--- config.mk ---
export PLATFORM = asap7
export DESIGN_NAME = pc_sequencer
export DESIGN_NICKNAME = d
export VERILOG_FILES = /design/src/rtl/cpu_pkg.sv /design/src/rtl/flush_counter.sv /design/src/rtl/pc_sequencer.sv
export SDC_FILE = /design/constraint.sdc
export NUM_CORES = 1
export LEC_CHECK = 0
export ABC_AREA = 1
export BUFFER_PORTS_ARGS = -buffer_cell BUFx2_ASAP7_75t_R
export CAP_MARGIN = 40
export CORE_ASPECT_RATIO = 1.5
export CORE_MARGIN = 1
export CORE_UTILIZATION = 58
export CORNER = WC
export DETAILED_ROUTE_END_ITERATION = 8
export MAX_ROUTING_LAYER = M5
export PLACE_DENSITY = 0.88
export SKIP_CTS_REPAIR_TIMING = 1
export SYNTH_ARGS = -nofsm -noshare
export SYNTH_HDL_FRONTEND = slang
export SYNTH_SLANG_ARGS = --single-unit
--- constraint.sdc ---
# times in ps, capacitances in fF
create_clock -name clk -period 580 [get_ports clk]
set_input_delay 29 -clock clk [delete_from_list [all_inputs] [get_ports clk]]
set_output_delay 29 -clock clk [all_outputs]
set_load 2 [all_outputs]
--- src/rtl/cpu_pkg.sv ---
// Shared CPU definitions.
// Holds the PC-sequencer state encoding, default fetch-address parameters and
// the HALT opcode the decoder matches to raise halt_req.
package cpu_pkg;

    typedef enum logic [1:0] {
        RUN   = 2'd0,
        FLUSH = 2'd1,
        HALT  = 2'd2
    } pc_seq_state_t;

    localparam int unsigned ADDR_W_DEFAULT = 16;
    localparam logic [ADDR_W_DEFAULT-1:0] RESET_PC_DEFAULT = '0;

    // Major opcode the decoder compares against to form halt_req.
    localparam logic [6:0] OPCODE_HALT = 7'b111_1111;

endpackage

--- src/rtl/flush_counter.sv ---
// Down-counter that times the post-redirect flush window.
// Ports:
//   clk, rst  - clock, asynchronous active-high reset (count cleared to 0)
//   load      - load load_val (has priority over dec)
//   load_val  - value loaded when load is high
//   dec       - decrement by one (saturates at 0)
//   last      - count is exactly 1, i.e. the next decrement ends the window
module flush_counter #(
    parameter int unsigned WIDTH = 2
) (
    input  logic             clk,
    input  logic             rst,
    input  logic             load,
    input  logic [WIDTH-1:0] load_val,
    input  logic             dec,
    output logic             last
);

    logic [WIDTH-1:0] count_q;

    always_ff @(posedge clk or posedge rst) begin
        if (rst) begin
            count_q <= '0;
        end else if (load) begin
            count_q <= load_val;
        end else if (dec && (count_q != '0)) begin
            count_q <= count_q - WIDTH'(1);
        end
    end

    assign last = (count_q == WIDTH'(1));

endmodule

--- src/rtl/pc_sequencer.sv ---
// Program-counter sequencer for the fetch stage.
// Holds the PC, picks the next fetch address (sequential, branch target or
// hold), squashes wrong-path instructions after a taken redirect and owns the
// halt state.
// Ports:
//   clk, rst     - clock, asynchronous active-high reset
//   stall        - front-end hazard stall, holds the PC
//   br_valid     - EX holds a branch/jump
//   br_cond_met  - branch condition result
//   is_jump      - unconditional jump (taken regardless of br_cond_met)
//   br_target    - redirect address from EX
//   halt_req     - EX instruction is HALT
//   pc           - current fetch address (registered)
//   pc_plus1     - pc + 1, wrapping
//   flush        - squash IF/ID and ID/EX (combinational)
//   redirect     - taken redirect accepted this cycle (combinational)
//   halted       - core halted (registered)
module pc_sequencer
    import cpu_pkg::*;
#(
    parameter int unsigned          ADDR_W       = ADDR_W_DEFAULT,
    parameter logic [ADDR_W-1:0]    RESET_PC     = ADDR_W'(RESET_PC_DEFAULT),
    parameter int unsigned          FLUSH_CYCLES = 2
) (
    input  logic              clk,
    input  logic              rst,
    input  logic              stall,
    input  logic              br_valid,
    input  logic              br_cond_met,
    input  logic              is_jump,
    input  logic [ADDR_W-1:0] br_target,
    input  logic              halt_req,
    output logic [ADDR_W-1:0] pc,
    output logic [ADDR_W-1:0] pc_plus1,
    output logic              flush,
    output logic              redirect,
    output logic              halted
);

    localparam int unsigned CNT_W = $clog2(FLUSH_CYCLES + 1);

    pc_seq_state_t     state_q, state_d;
    logic [ADDR_W-1:0] pc_d;
    logic              taken;
    logic              flush_raw;
    logic              redirect_raw;
    logic              cnt_load;
    logic              cnt_dec;
    logic              cnt_last;

    assign taken    = br_valid & (is_jump | br_cond_met);
    assign pc_plus1 = pc + ADDR_W'(1);

    always_comb begin
        state_d      = state_q;
        pc_d         = pc;
        flush_raw    = 1'b0;
        redirect_raw = 1'b0;
        cnt_load     = 1'b0;
        cnt_dec      = 1'b0;
        unique case (state_q)
            RUN: begin
                // A taken redirect wins over stall: the wrong-path fetch must go.
                if (taken) begin
                    redirect_raw = 1'b1;
                    flush_raw    = 1'b1;
                    pc_d         = br_target;
                    cnt_load     = 1'b1;
                    // The redirect cycle itself is the first flush cycle.
                    if (FLUSH_CYCLES > 1) begin
                        state_d = FLUSH;
                    end
                end else if (halt_req) begin
                    state_d = HALT;
                end else if (!stall) begin
                    pc_d = pc_plus1;
                end
            end
            FLUSH: begin
                // Branch/halt requests here come from squashed instructions.
                flush_raw = 1'b1;
                if (!stall) begin
                    pc_d    = pc_plus1;
                    cnt_dec = 1'b1;
                    if (cnt_last) begin
                        state_d = RUN;
                    end
                end
            end
            HALT: begin
                state_d = HALT;
            end
            default: begin
                state_d = RUN;
            end
        endcase
    end

    // Pipeline clears must stay quiet while reset is held.
    assign flush    = flush_raw & ~rst;
    assign redirect = redirect_raw & ~rst;
    assign halted   = (state_q == HALT);

    always_ff @(posedge clk or posedge rst) begin
        if (rst) begin
            state_q <= RUN;
            pc      <= RESET_PC;
        end else begin
            state_q <= state_d;
            pc      <= pc_d;
        end
    end

    flush_counter #(
        .WIDTH (CNT_W)
    ) u_flush_counter (
        .clk      (clk),
        .rst      (rst),
        .load     (cnt_load),
        .load_val (CNT_W'(FLUSH_CYCLES - 1)),
        .dec      (cnt_dec),
        .last     (cnt_last)
    );

endmodule

--- asap7_excerpts/config.mk ---
# Excerpt of asap7/config.mk
# The design's config.mk overrides what is set with ?=.
export DONT_USE_CELLS          = *x1p*_ASAP7* *xp*_ASAP7*
export DONT_USE_CELLS          += SDF* ICG*
export PLACE_DENSITY ?= 0.60
export MIN_ROUTING_LAYER       ?= M2
export MIN_CLK_ROUTING_LAYER   ?= M4
export MAX_ROUTING_LAYER       ?= M7
--- asap7_excerpts/tech.lef ---
# Excerpt of asap7/lef/asap7_tech_1x_201209.lef
LAYER M2
  TYPE ROUTING ;
  DIRECTION HORIZONTAL ;
  WIDTH 0.018 ;
  PITCH 0.045 0.036 ;
END M2
LAYER M3
  TYPE ROUTING ;
  DIRECTION VERTICAL ;
  PITCH 0.036 ;
  WIDTH 0.018 ;
END M3
LAYER M4
  TYPE ROUTING ;
  DIRECTION HORIZONTAL ;
  PITCH 0.048 ;
  WIDTH 0.024 ;
END M4
LAYER M5
  TYPE ROUTING ;
  DIRECTION VERTICAL ;
  PITCH 0.048 ;
  WIDTH 0.024 ;
END M5
LAYER M6
  TYPE ROUTING ;
  DIRECTION HORIZONTAL ;
  PITCH 0.064 ;
  WIDTH 0.032 ;
END M6
LAYER M7
  TYPE ROUTING ;
  DIRECTION VERTICAL ;
  PITCH 0.064 ;
  WIDTH 0.032 ;
  TYPE ROUTING ;
  DIRECTION VERTICAL ;
END M7
# Excerpt of asap7/lef/asap7sc7p5t_28_R_1x_220121a.lef
SITE asap7sc7p5t
  CLASS CORE ;
  SIZE 0.054 BY 0.270 ;
END asap7sc7p5t
--- asap7_excerpts/setRC.tcl ---
# Excerpt of asap7/setRC.tcl
# Resistance in kohm and capacitance in fF, per um of wire. Final timing uses extracted values instead.
set_layer_rc -layer M2 -resistance 4.62311E-02 -capacitance 1.84542E-01
set_layer_rc -layer M3 -resistance 3.63251E-02 -capacitance 1.53955E-01
set_layer_rc -layer M4 -resistance 2.03083E-02 -capacitance 1.89434E-01
set_layer_rc -layer M5 -resistance 1.93005E-02 -capacitance 1.71593E-01
set_layer_rc -layer M6 -resistance 1.18619E-02 -capacitance 1.76146E-01
set_layer_rc -layer M7 -resistance 1.25311E-02 -capacitance 1.47030E-01
set_wire_rc -signal -resistance 3.23151E-02 -capacitance 1.73323E-01
set_wire_rc -clock -resistance 5.13971E-02 -capacitance 1.44549E-01
--- asap7_excerpts/cells.lib ---
/* An excerpt, not the whole library; the values are those that the flow read. Cells: for some kinds
   of gate, the type with the most instances after synthesis of the first run. Some cells of the
   worst setup path after synthesis of the first run are included. Some of that path's arcs have
   their delay table, with only the index points near the path's slews and loads. Of an arc's
   conditions, only those that set its delay on the path are kept. Further tables are examples, with
   their first few index points only. All files have the units and conditions of the first. Other
   cells, attributes and tables are omitted. */
/* asap7/lib/NLDM/asap7sc7p5t_AO_RVT_SS_nldm_211120.lib.gz */
library (asap7sc7p5t_AO_RVT_SS_nldm_211120) {
  delay_model : table_lookup;
  capacitive_load_unit (1,ff);
  leakage_power_unit : "1pW";
  time_unit : "1ps";
  voltage_unit : "1V";
  input_threshold_pct_fall : 50;
  input_threshold_pct_rise : 50;
  nom_temperature : 100;
  nom_voltage : 0.63;
  output_threshold_pct_fall : 50;
  output_threshold_pct_rise : 50;
  slew_lower_threshold_pct_fall : 10;
  slew_lower_threshold_pct_rise : 10;
  slew_upper_threshold_pct_fall : 90;
  slew_upper_threshold_pct_rise : 90;
  operating_conditions (PVT_0P63V_100C) {
    process : 1;
    temperature : 100;
    voltage : 0.63;
  }
  lu_table_template (delay_template_7x7_x1) {
    variable_1 : input_net_transition;
    variable_2 : total_output_net_capacitance;
  }
  cell (AOI21x1_ASAP7_75t_R) {
    area : 0.11664;
    pin (Y) {
      direction : output;
      function : "(!A1 * !B) + (!A2 * !B)";
      max_capacitance : 23.04;
      timing () {
        related_pin : "A1";
        timing_sense : negative_unate;
        timing_type : combinational;
        cell_rise (delay_template_7x7_x1) {
          index_1 ("10, 20, 40");
          index_2 ("0.36, 0.72");
          values ( \
            "13.2334, 15.7095", \
            "15.4834, 18.0804", \
            "18.338, 21.5428" \
          );
        }
      }
    }
    pin (A1) {
      direction : input;
      capacitance : 1.02945;
    }
    pin (A2) {
      direction : input;
      capacitance : 0.885352;
    }
    pin (B) {
      direction : input;
      capacitance : 1.06635;
    }
  }
}
/* asap7/lib/NLDM/asap7sc7p5t_INVBUF_RVT_SS_nldm_220122.lib.gz */
library (asap7sc7p5t_INVBUF_RVT_SS_nldm_211120) {
  cell (INVx1_ASAP7_75t_R) {
    area : 0.04374;
    leakage_power () {
      value : 707.158;
    }
    pin (Y) {
      direction : output;
      function : "!A";
      max_capacitance : 46.08;
    }
    pin (A) {
      direction : input;
      capacitance : 0.578766;
    }
  }
}
/* asap7/lib/NLDM/asap7sc7p5t_OA_RVT_SS_nldm_211120.lib.gz */
library (asap7sc7p5t_OA_RVT_SS_nldm_211120) {
  cell (OAI21x1_ASAP7_75t_R) {
    area : 0.11664;
    leakage_power () {
      value : 1909.21;
    }
    pin (Y) {
      direction : output;
      function : "(!A1 * !A2) + (!B)";
      max_capacitance : 46.08;
    }
    pin (A1) {
      direction : input;
      capacitance : 1.02824;
    }
    pin (A2) {
      direction : input;
      capacitance : 0.874367;
    }
    pin (B) {
      direction : input;
      capacitance : 1.16756;
    }
  }
}
/* asap7/lib/NLDM/asap7sc7p5t_SEQ_RVT_SS_nldm_220123.lib */
library (asap7sc7p5t_SEQ_RVT_SS_nldm_220123) {
  lu_table_template (delay_template_7x7) {
    variable_1 : input_net_transition;
    variable_2 : total_output_net_capacitance;
  }
  power_lut_template (passive_power_template_7x1) {
    variable_1 : input_transition_time;
  }
  cell (DFFASRHQNx1_ASAP7_75t_R) {
    area : 0.37908;
    leakage_power () {
      value : 4004.39;
    }
    pin (QN) {
      direction : output;
      function : "IQN";
      max_capacitance : 46.08;
      timing () {
        related_pin : "CLK";
        timing_sense : non_unate;
        timing_type : rising_edge;
        cell_rise (delay_template_7x7) {
          index_1 ("5, 10");
          index_2 ("1.44, 2.88, 5.76");
          values ( \
            "83.5419, 97.0244, 119.339", \
            "85.3986, 98.8772, 121.191" \
          );
        }
      }
    }
    pin (CLK) {
      direction : input;
      capacitance : 0.433982;
      internal_power () {
        when : "(!D * !RESETN * !SETN * !QN)";
        rise_power (passive_power_template_7x1) {
          index_1 ("5, 10");
          values ( \
            "0.212268, 0.210696" \
          );
        }
      }
    }
    pin (D) {
      direction : input;
      capacitance : 0.527811;
    }
    pin (RESETN) {
      direction : input;
      capacitance : 0.704025;
    }
    pin (SETN) {
      direction : input;
      capacitance : 1.02641;
    }
    ff (IQN,IQNN) {
      clear : "!SETN";
      clocked_on : "CLK";
      next_state : "!D";
      preset : "!RESETN";
    }
  }
}
/* asap7/lib/NLDM/asap7sc7p5t_SIMPLE_RVT_SS_nldm_211120.lib.gz */
library (asap7sc7p5t_SIMPLE_RVT_SS_nldm_211120) {
  lu_table_template (delay_template_7x7_x1) {
    variable_1 : input_net_transition;
    variable_2 : total_output_net_capacitance;
  }
  power_lut_template (power_template_7x7_x1) {
    variable_1 : input_transition_time;
    variable_2 : total_output_net_capacitance;
  }
  cell (NAND2x1_ASAP7_75t_R) {
    area : 0.08748;
    leakage_power () {
      value : 1019.9;
    }
    pin (Y) {
      direction : output;
      function : "(!A) + (!B)";
      max_capacitance : 46.08;
      timing () {
        related_pin : "B";
        timing_sense : negative_unate;
        timing_type : combinational;
        cell_fall (delay_template_7x7_x1) {
          index_1 ("20, 40, 80");
          index_2 ("0.72, 1.44");
          values ( \
            "13.6523, 17.3212", \
            "17.6222, 22.6604", \
            "22.5577, 29.4689" \
          );
        }
      }
    }
    pin (A) {
      direction : input;
      capacitance : 0.924899;
    }
    pin (B) {
      direction : input;
      capacitance : 0.924444;
    }
  }
  cell (NOR2x1_ASAP7_75t_R) {
    area : 0.08748;
    leakage_power () {
      value : 1352.53;
    }
    pin (Y) {
      direction : output;
      function : "(!A * !B)";
      max_capacitance : 46.08;
      timing () {
        related_pin : "A";
        timing_sense : negative_unate;
        timing_type : combinational;
        cell_fall (delay_template_7x7_x1) {
          index_1 ("40, 80, 160");
          index_2 ("1.44, 2.88, 5.76");
          values ( \
            "28.3449, 35.9602, 49.8647", \
            "38.8807, 49.1963, 65.5221", \
            "54.0087, 68.5181, 90.6727" \
          );
        }
      }
      internal_power () {
        related_pin : "B";
        rise_power (power_template_7x7_x1) {
          index_1 ("5, 10, 20");
          index_2 ("0.72, 1.44, 2.88");
          values ( \
            "0.179063, 0.181669, 0.1831", \
            "0.174262, 0.177388, 0.180003", \
            "0.170389, 0.172932, 0.176836" \
          );
        }
      }
    }
    pin (A) {
      direction : input;
      capacitance : 0.940205;
    }
    pin (B) {
      direction : input;
      capacitance : 0.955654;
    }
  }
  cell (XOR2x2_ASAP7_75t_R) {
    area : 0.16038;
    pin (Y) {
      direction : output;
      function : "(A * !B) + (!A * B)";
      max_capacitance : 92.16;
      timing () {
        related_pin : "A";
        timing_sense : negative_unate;
        timing_type : combinational;
        when : "B";
        cell_rise (delay_template_7x7_x1) {
          index_1 ("40, 80");
          index_2 ("2.88, 5.76");
          values ( \
            "64.6361, 74.9699", \
            "73.5733, 83.9488" \
          );
        }
      }
    }
    pin (A) {
      direction : input;
      capacitance : 0.847255;
    }
    pin (B) {
      direction : input;
      capacitance : 0.901156;
    }
  }
}
======== After elaboration in Yosys (flattened, before gate mapping) ========
Index checks and enable logic that the tools add are counted.
storage, ports and cells
  register bits ........................... 20
  output and inout bits ................... 35
  logic and storage cells ................. 40
operators by class
  add/subtract/negate cells ............... 2
  eq/ne operators ......................... 7
  multiplexer cells ....................... 16
  bitwise operators ....................... 5
  reductions and logical operators ........ 7
operators by type and width
  kind                                                                number
  16-bit two-way mux                                                  3
  16-bit case mux with 2 select lines                                 1
  16-bit by 1-bit adder with 16-bit output, second input constant     1
  2-bit two-way mux                                                   6
  3-bit inequality test, second input constant                        2
  2-bit case mux with 3 select lines                                  1
  2-bit nonzero test                                                  3
  2-bit by 1-bit == test with 1-bit output, second input constant     2
  1-bit two-way mux                                                   4
  2-bit inequality test, second input constant                        2
  1-bit bitwise AND                                                   3
  3-bit AND reduction                                                 1
  2-bit == test, second input constant                                1
  2-bit zero test                                                     1
  1-bit case mux with 2 select lines                                  1
  2-bit AND reduction                                                 1
  2-bit by 1-bit subtractor with 2-bit output, second input constant  1
  1-bit logical AND                                                   1
  1-bit inverter                                                      1
  1-bit bitwise OR                                                    1

======== Depth between registers and ports, before layout ========
Gate-level depths: netlist of the first run.
  word-level depth ........................ 5
  mapped depth ............................ 8
  mapped depth without buffers ............ 8

======== Cells and area by module ========
Synthesis of the first run repeated with hierarchy kept, for this count alone.
second synthesis, totals
  cells, all modules ...................... 223
  area total of the unflattened synthesis .. 26.842 um^2
by module, submodules not included
  module         times used  cells an instance  area each (um^2)  seq. area each (um^2)
  pc_sequencer   1           208                24.917            6.823
  flush_counter  1           15                 1.925             0.758

======== Least setup slack after synthesis of the first run ========
OpenSTA, ideal clock, no wires.
  kind .................................... register to register
  start ................................... register pc[0]
  end ..................................... register pc[8]
  library setup time ...................... 37.3 ps
  arrival ................................. 351.4 ps
  data required time ...................... 542.7 ps
  slack ................................... 191.3 ps
  stages on the path, launching flop included .. 7
  cells stage by stage .................... DFFASRHQNx1 NOR2x1 NAND2x1 NOR2x1 XOR2x2 NAND2x1 AOI21x1
between the ends
  word-level cells in the longest chain between the ends .. 5
ends and longest elaborated chain
  item                                        RTL line                                source
  from (decl)                                 pc_sequencer.sv:33                      output logic [ADDR_W-1:0] pc,
  from (signal assigned)                      pc_sequencer.sv:110                     pc <= pc_d;
  16-bit by 1-bit adder with 16-bit output *  pc_sequencer.sv:52                      assign pc_plus1 = pc + ADDR_W'(1);
  named net pc_plus1[8]                       pc_sequencer.sv:34                      output logic [ADDR_W-1:0] pc_plus1,
  16-bit two-way mux *                        pc_sequencer.sv:75, pc_sequencer.sv:82
  16-bit two-way mux                          pc_sequencer.sv:73                      end else if (halt_req) begin
  16-bit two-way mux                          pc_sequencer.sv:64                      if (taken) begin
  16-bit case mux with 2 select lines *       pc_sequencer.sv:61                      unique case (state_q)
The timed path passes the listed nets; every way through them passes the cells marked *. The select of a mux whose other input is x is not followed.
A chain may end at the register's enable or synchronous reset.

======== Worst setup path in the final report of the first run ========
  start ................................... register pc[0]
  end ..................................... output pc_plus1[12]
between the ends
  word-level cells in the longest chain between the ends .. 1
ends and longest elaborated chain
  item                                      RTL line
  16-bit by 1-bit adder with 16-bit output  pc_sequencer.sv:52
  to (decl)                                 pc_sequencer.sv:34
No other way between the ends.

======== The excerpt's cells in the synthesized netlist of the first run ========
cells by type
  library cell      number  area (um^2)
  NOR2x1            41      3.587
  NAND2x1           37      3.237
  INVx1             30      1.312
  OAI21x1           23      2.683
  DFFASRHQNx1       20      7.582
  AOI21x1           18      2.100
  XOR2x2            8       1.283
  other types (19)  49      5.847
  total             226     27.629

======== Slew, load and delay along the worst setup path after synthesis of the first run ========
OpenSTA, ideal clock, no wires.
launch
  kind .................................... register to register
  clock arrival at the launching flip-flop .. 0.0 ps
arcs
  library cell  pins       transitions   slew at the input (ps)  fanout  output load (fF)  arc delay (ps)  output arrival (ps)
  DFFASRHQNx1   CLK to QN  rise to rise  0.0                     5       5.51              115.6           115.6
  NOR2x1        A to Y     rise to fall  97.5                    5       3.65              58.1            173.7
  NAND2x1       A to Y     fall to rise  61.6                    2       1.70              40.7            214.4
  NOR2x1        A to Y     rise to fall  46.0                    3       2.70              36.9            251.3
  XOR2x2        A to Y     fall to rise  40.4                    2       2.92              64.9            316.2
  NAND2x1       B to Y     rise to fall  30.8                    1       1.03              17.7            333.9
  AOI21x1       A1 to Y    fall to rise  25.1                    1       0.53              17.5            351.4
end of the path
  arrival ................................. 351.4 ps
  data required time ...................... 542.7 ps
  slack ................................... 191.3 ps

==> results of run 1 <==
-- through the flow --
stage               instances  util, %
detailed placement        360    71.94
floorplan                 245        -
global route              372    73.82
finish                    372    73.82
CTS                       363    72.41
global placement          360    71.94
-- registers in the layout, summed over array words and instances (netlist names) --
signal and flops:
u_flush_counter.count_q 2, pc 16, state_q 2
-- routing by layer --
layer	track usage [%]	share of wire (%)	up-vias
M7	-	0	-
M6	-	0	0
M5	2.857	3.8	0
M4	2.012	7.7	29
M3	19.71	56	121
M2	16.71	32	1110
M1	-	-	854
-- area by class of cell --
| class | instances | area share, % |
|---|---|---|
| Inverter | 33 | 4.540 |
| Tie cell | 20 | 2.546 |
| Sequential cell | 20 | 22.06 |
| Timing Repair Buffer | 68 | 14.43 |
| Clock buffer | 3 | 0.6364 |
| Multi-Input combinational cell | 166 | 50.53 |
| Tap cell | 62 | 5.261 |
-- critical path, stage by stage, from the launching register on --
cell and delay [ps]:
DFFASRHQNx1 128, NOR2x1 61, AND2x2 53, NAND2x1 37
OAI21x1 27, AND2x2 39, BUFx2 32
-- synthesized netlist by cell type --
cell         count
AND3x1           3
BUFx2            2
AO21x1           2
INVx1           30
NOR2x2           5
DFFASRHQNx1     20
AOI21x1         18
NOR2x1          41
INVx2            1
OAI21x1         23
NOR3x1           1
NAND2x1         37
BUFx12f          3
TIEHIx1          1
AOI211x1         4
INVx3            1
OA211x2          1
INVx6            1
NAND3x1          1
AND2x2          15
OR3x1            1
BUFx6f           1
OA21x2           1
XOR2x2           8
OR2x2            1
AOI22x1          4
-- power by group through the flow --
stage | Combinational, mW | Clock (mW) | Sequential (mW)
detailed placement | 0.214 | 0 | 0.0808
CTS | 0.214 | 0.0140 | 0.0798
floorplan | 0.177 | 0 | 0.0768
global placement | 0.211 | 0 | 0.0804
finish | 0.213 | 0.0139 | 0.0796
global route | 0.224 | 0.0151 | 0.0812
-- worst paths after layout --
| kind | to | depth (start not counted) | start |
|---|---|---|---|
| setup / recovery | pc_plus1[12] | 6 | pc[0] |
| max in group asynchronous | pc[14] | 3 | rst |
| hold reg to reg | u_flush_counter.count_q[0] | 1 | u_flush_counter.count_q[1] |
| hold / removal | pc[1] | 4 | br_target[1] |
| setup reg to reg | pc[2] | 7 | state_q[1] |
| min in group asynchronous | pc[0] | 3 | rst |
-- logic make-up after synthesis --
| kind of cell | share of synthesized area, % |
|---|---|
| AND/OR/NAND/NOR | 34.83 |
| AO/OA/AOI/OAI | 23.38 |
| flip-flops | 27.44 |
| XOR/XNOR | 4.644 |
| other | 0.1583 |
| buffers and inverters | 9.551 |
==> flow_metrics.tcl, run 1 <==
set metrics [dict create \
    status "complete, no violations" \
    swShare_pct 51.04 \
    floorplan.rows 31 \
    p_sw_mw 0.1565 \
    num_vias 2114 \
    crit_fanout 5 \
    drc 0 \
    wl_m4_um 42 \
    cap_violations 0 \
    vias_per_cell 5.683 \
    area_growth_pct 24.38 \
    crit_arrival_ps 448 \
    io_pins 58 \
    endpoint_kind "primary output" \
    m2Wirelength_um 176 \
    totalNegativeSetupSlack_ps 0 \
    clk_path_buf_depth 2 \
    nets 335 \
    synth.avg_cell_area_um2 0.1223 \
    pre_cts_ws_ps 116.9 \
    synth_area_leaders "DFFASRHQNx1 (27%), NOR2x1 (13%), NAND2x1 (12%), OAI21x1 (9.7%), AOI21x1 (7.6%)" \
    drt_wl_total_um 546 \
    grt.total_usage_pct 11.17 \
    max_freq_mhz 2094 \
    fin_total_pwr_mw 0.3067 \
    port_buffers 57 \
    dieArea_um2 79.81 \
    multi_input_area_um2 17.36 \
    clockPowerShare_pct 4.5 \
    wl_m3_um 305 \
    drive_above_1_share_pct 33.87 \
    final-setup-viol-count 0 \
    slew_headroom_pct 51.40 \
    grt_max_degree 22 \
    cts.clk_slew.worst_paths_ps 54 \
    synth_top_area_share_pct 27.44 \
    rsz0062_at_grt "no" \
    ir_drop_mv 4.798 \
    layout_commonest_cell "BUFx2" \
    fin_skew_ps 6.645 \
    worstHoldPathType "input port to flop" \
    fin_hold_ws_ps 7.379 \
    ys.warnings.count 1 \
    pwr-share-comb_pct 69.5 \
    detail-route-antenna-nets 0 \
    synth.largest_area_cell "DFFASRHQNx1" \
    setup_ws_ps 102.5 \
    worst_setup_path_start_kind "flop" \
    fill_cells 274 \
    dieHeight_um 10.45 \
    maxSlewViolCount 0 \
    powerDensity_nw_per_um2 8924 \
    clkLatencyLatePin_ps 69 \
    clkSinkCount 20 \
    dpl_cell_area_um2 33.49 \
    ys_seq_area_share_pct 27.44 \
    routedWlPerCell_um 1.468 \
    cts_max_level 1 \
    power.share.sequential_pct 26.0 \
    diodes 0 \
    r2r_slack_ps 110 \
    core_um2 46.55 \
    fp.dieW_um 7.635 \
    worst_pin_slew_ps 155.5 \
    grt_pass1_vias 2129 \
    grt_first_pass_wirelength_um 899 \
    hpwl_um 460.1 \
    ys_ff_latch 20 \
    syn_inst 226 \
    clock-root-buffer "BUFx2" \
    ys_types 26 \
    register_area_um2 7.582 \
    gr-total-overflow 0 \
    cts_buffers 3 \
    dr.pass1.iters 2 \
    post-route-cell-area_um2 34.37 \
    gp_congestion 0.5410 \
    period_minus_slack_ps 477.5 \
    drt_iter0_markers 23 \
    path_class "flop to primary output" \
    p_int_mw 0.1498 \
    start_util_pct 59.35 \
    leakagePower_nw 299.9 \
    synthesis.area_um2 27.63 \
    most-common-layout-cells "BUFx2 (71), NOR2x1 (41), NAND2x1 (37)" \
    worstPathRequired_ps 551 \
    fin_crit_sh_pct 82.33 \
    cts_tree "done" \
    hold_violations 0 \
]
(Power assumes the default switching activity.)
==> inputs of run 2 (changes only) <==
--- a/config.mk
+++ b/config.mk
@@ -5,16 +5,16 @@
 export SDC_FILE = /design/constraint.sdc
 export NUM_CORES = 1
 export LEC_CHECK = 0
-export ABC_AREA = 1
+export ABC_AREA = 0
 export BUFFER_PORTS_ARGS = -buffer_cell BUFx2_ASAP7_75t_R
 export CAP_MARGIN = 40
 export CORE_ASPECT_RATIO = 1.5
 export CORE_MARGIN = 1
-export CORE_UTILIZATION = 58
+export CORE_UTILIZATION = 51
 export CORNER = WC
 export DETAILED_ROUTE_END_ITERATION = 8
 export MAX_ROUTING_LAYER = M5
-export PLACE_DENSITY = 0.88
+export PLACE_DENSITY = 0.82
 export SKIP_CTS_REPAIR_TIMING = 1
 export SYNTH_ARGS = -nofsm -noshare
 export SYNTH_HDL_FRONTEND = slang
==> constraint.sdc (replaced) <==
# times in ps, capacitances in fF
create_clock -name clk -period 474 [get_ports clk]
set_input_delay 23.7 -clock clk [delete_from_list [all_inputs] [get_ports clk]]
set_output_delay 23.7 -clock clk [all_outputs]
set_load 2 [all_outputs]
==> run 2 against run 1 <==
Net effect: the flow now finishes with violations (hold timing, setup timing); sequential cell count did not move; clock power rose by 35%; register-to-register slack got worse by 80 ps; synthesized cell count fell by 27%; non-clock buffer count rose by 19; area after synthesis fell by 22%; global-route usage fell by 0.45 points; first-iteration DRC count rose by 87%; via count fell by 8.6%; cell area fell by 12%; setup slack got worse by 140 ps; largest power group unchanged.
==> flow_metrics.tcl, run 2 <==
set metrics [dict create \
    status "finished with violations" \
    violations "hold timing, setup timing" \
    yosysMostFrequentCell "INVx1" \
    ir_drop_mv 3.835 \
    floorplan.rows 29 \
    dr.pass1.iters 4 \
    worstHoldPathType "input port to flop" \
    synthesis.area_um2 21.42 \
    top_regs "pc (16), state_q (2), u_flush_counter.count_q (2)" \
    drive_above_1_share_pct 49.43 \
    ys_seq_area_share_pct 35.40 \
    cts_max_level 1 \
    syn_inst 164 \
    fin_hold_ws_ps -0.3411 \
    fp.dieW_um 7.291 \
    powerDensity_nw_per_um2 9608 \
    rsz0062_at_grt "yes" \
    yosys.area_share.simple_pct 17.97 \
    area_growth_pct 41.25 \
    grt_max_degree 16 \
    maxSlewViolCount 0 \
    hold_violations 1 \
    ys_types 28 \
    vias_per_cell 6.022 \
    fill_cells 221 \
    ys_ff_latch 20 \
    cts.clk_slew.worst_paths_ps 61 \
    synth.cells.most_frequent "INVx1 (26), DFFASRHQNx1 (20), AO21x1 (11)" \
    synth-adder-area-share_pct 0 \
    drc 0 \
    synth_xor_area_share_pct 8.237 \
    max_freq_mhz 1947 \
    crit_fanout 3 \
    period_minus_slack_ps 513.6 \
    drt_iter0_markers 43 \
    crit_arrival_ps 490 \
    clkLatencyLatePin_ps 72 \
    dieArea_um2 72.45 \
    clkSinkCount 20 \
    layout_commonest_cell "BUFx2" \
    port_buffers 57 \
    io_pins 58 \
    worstPathRequired_ps 450 \
    pre_cts_ws_ps 36.35 \
    cts_tree "done" \
    detail-route-antenna-nets 0 \
    clk_path_buf_depth 2 \
    register_area_um2 7.582 \
    multi_input_area_um2 11.97 \
    worst_setup_path_start_kind "flop" \
    fin_skew_ps 9.371 \
    synth.avg_cell_area_um2 0.1306 \
    gr-total-overflow 0 \
    routedWlPerCell_um 1.601 \
    synth_compound_area_share_pct 28.73 \
    synth_top_area_share_pct 35.40 \
    setup_ws_ps -39.60 \
    dieHeight_um 9.937 \
    core_um2 41.01 \
    endpoint_kind "primary output" \
    nets 287 \
    synth_comb_area_leader "compound AO/OA/AOI/OAI gates" \
    gp_congestion 0.5238 \
    slew_headroom_pct 66.69 \
    start_util_pct 52.22 \
    largest_reg_flops 16 \
    ys.flop_type "DFFASRHQNx1" \
    synth.largest_area_cell "DFFASRHQNx1" \
    fin_crit_sh_pct 108.4 \
    path_class "flop to primary output" \
    ys.warnings.count 1 \
    final-setup-viol-count 7 \
    top_register "pc" \
    leakagePower_nw 294.3 \
    num_vias 1933 \
    most-common-layout-cells "BUFx2 (81), INVx1 (26), DFFASRHQNx1 (20), TIEHIx1 (20), AO21x1 (11)" \
    synth_area_leaders "DFFASRHQNx1 (35%), XNOR2x2 (7.5%), AO32x1 (5.4%), INVx1 (5.3%), AO22x1 (4.9%)" \
    worst_pin_slew_ps 106.6 \
    totalNegativeSetupSlack_ps -150.2 \
    cap_violations 0 \
    grt.total_usage_pct 10.71 \
    grt_pass1_vias 1797 \
    synthArstFlopShare_pct 100.0 \
    grt_first_pass_wirelength_um 764 \
    diodes 0 \
    cts_buffers 3 \
    hpwl_um 393.1 \
    clock-root-buffer "BUFx2" \
    drt_wl_total_um 514 \
]
run 2: cell count changes in the layout (fill, tap and decap cells not counted), sizes merged, moves of 7 or more:
cell / previous run / this run
AOI21: 18 / 1
XOR2: 8 / 1
AO21: 2 / 11
AND2: 15 / 8
NAND2: 37 / 3
OR3: 1 / 9
NOR2: 46 / 3
OA21: 1 / 8
OAI21: 23 / 7
AO22: 0 / 8
AO32: 0 / 10
BUF: 71 / 90
XNOR2: 0 / 10
run 2: layout make-up:
cell class | instances | area share, %
inverter | 26 | 3.759
clock inverter | 1 | 0.2410
tap | 58 | 5.590
multi-input combinational | 106 | 39.57
tie | 20 | 2.892
timing repair buffer | 87 | 22.17
clock buffer | 3 | 0.7229
sequential | 20 | 25.06
run 2: cells by family (layout without fill, tap and decap cells):
group,after synthesis,in the layout
AO/OA/AOI/OAI,54,54
XOR/XNOR,11,11
buffers and inverters,37,117
flip-flops,20,20
other,1,20
AND/OR/NAND/NOR,41,41
run 2: layer usage:
layer	track usage, %	vias up	wire length (um)
M7	-	-	0
M6	-	0	0
M5	3.945	0	33
M4	1.670	40	40
M3	17.78	134	275
M2	16.38	1002	164
M1	-	757	-
run 2: worst max-delay path: stages (launching register included):
cell and delay, ps:
DFFASRHQNx1 116, OR4x1 65, OR4x1 72, OR3x1 54, OR2x2 41, XNOR2x2 45, BUFx6f 24
run 2: worst paths after layout:
path | slack (ps) | from | end | cells past startpoint
max | -40 | pc[9] | pc_plus1[15] | 6
min | -0.3 | halt_req | state_q[1] | 3
max reg2reg | 30 | pc[2] | pc[6] | 7
min reg2reg | 110 | u_flush_counter.count_q[1] | u_flush_counter.count_q[1] | 2
max in group asynchronous | 333 | rst | pc[5] | 5
min in group asynchronous | 14 | rst | state_q[1] | 4
run 2: per-stage QoR:
| stage | instances | power, mW | utilization (%) | cell area, um^2 | hold slack, ps |
|---|---|---|---|---|---|
| finish | 321 | 0.2907 | 73.76 | 30.25 | -0.3411 |
| global route | 321 | 0.3012 | 73.76 | 30.25 | 0.04016 |
| CTS | 306 | 0.2795 | 69.71 | 28.59 | -36.73 |
| detailed placement | 302 | 0.2615 | 69.00 | 28.30 | 56.01 |
| global placement | 302 | 0.2607 | 69.00 | 28.30 | 54.98 |
| floorplan | 183 | 0.2059 | - | 22.25 | 34.29 |
run 2: report_power, final:
part / internal [mW] / total (mW) / switching [mW]
Clock: 0.00586 / 0.0187 / 0.0128
Sequential: 0.0629 / 0.0791 / 0.0162
Combinational: 0.101 / 0.193 / 0.0919
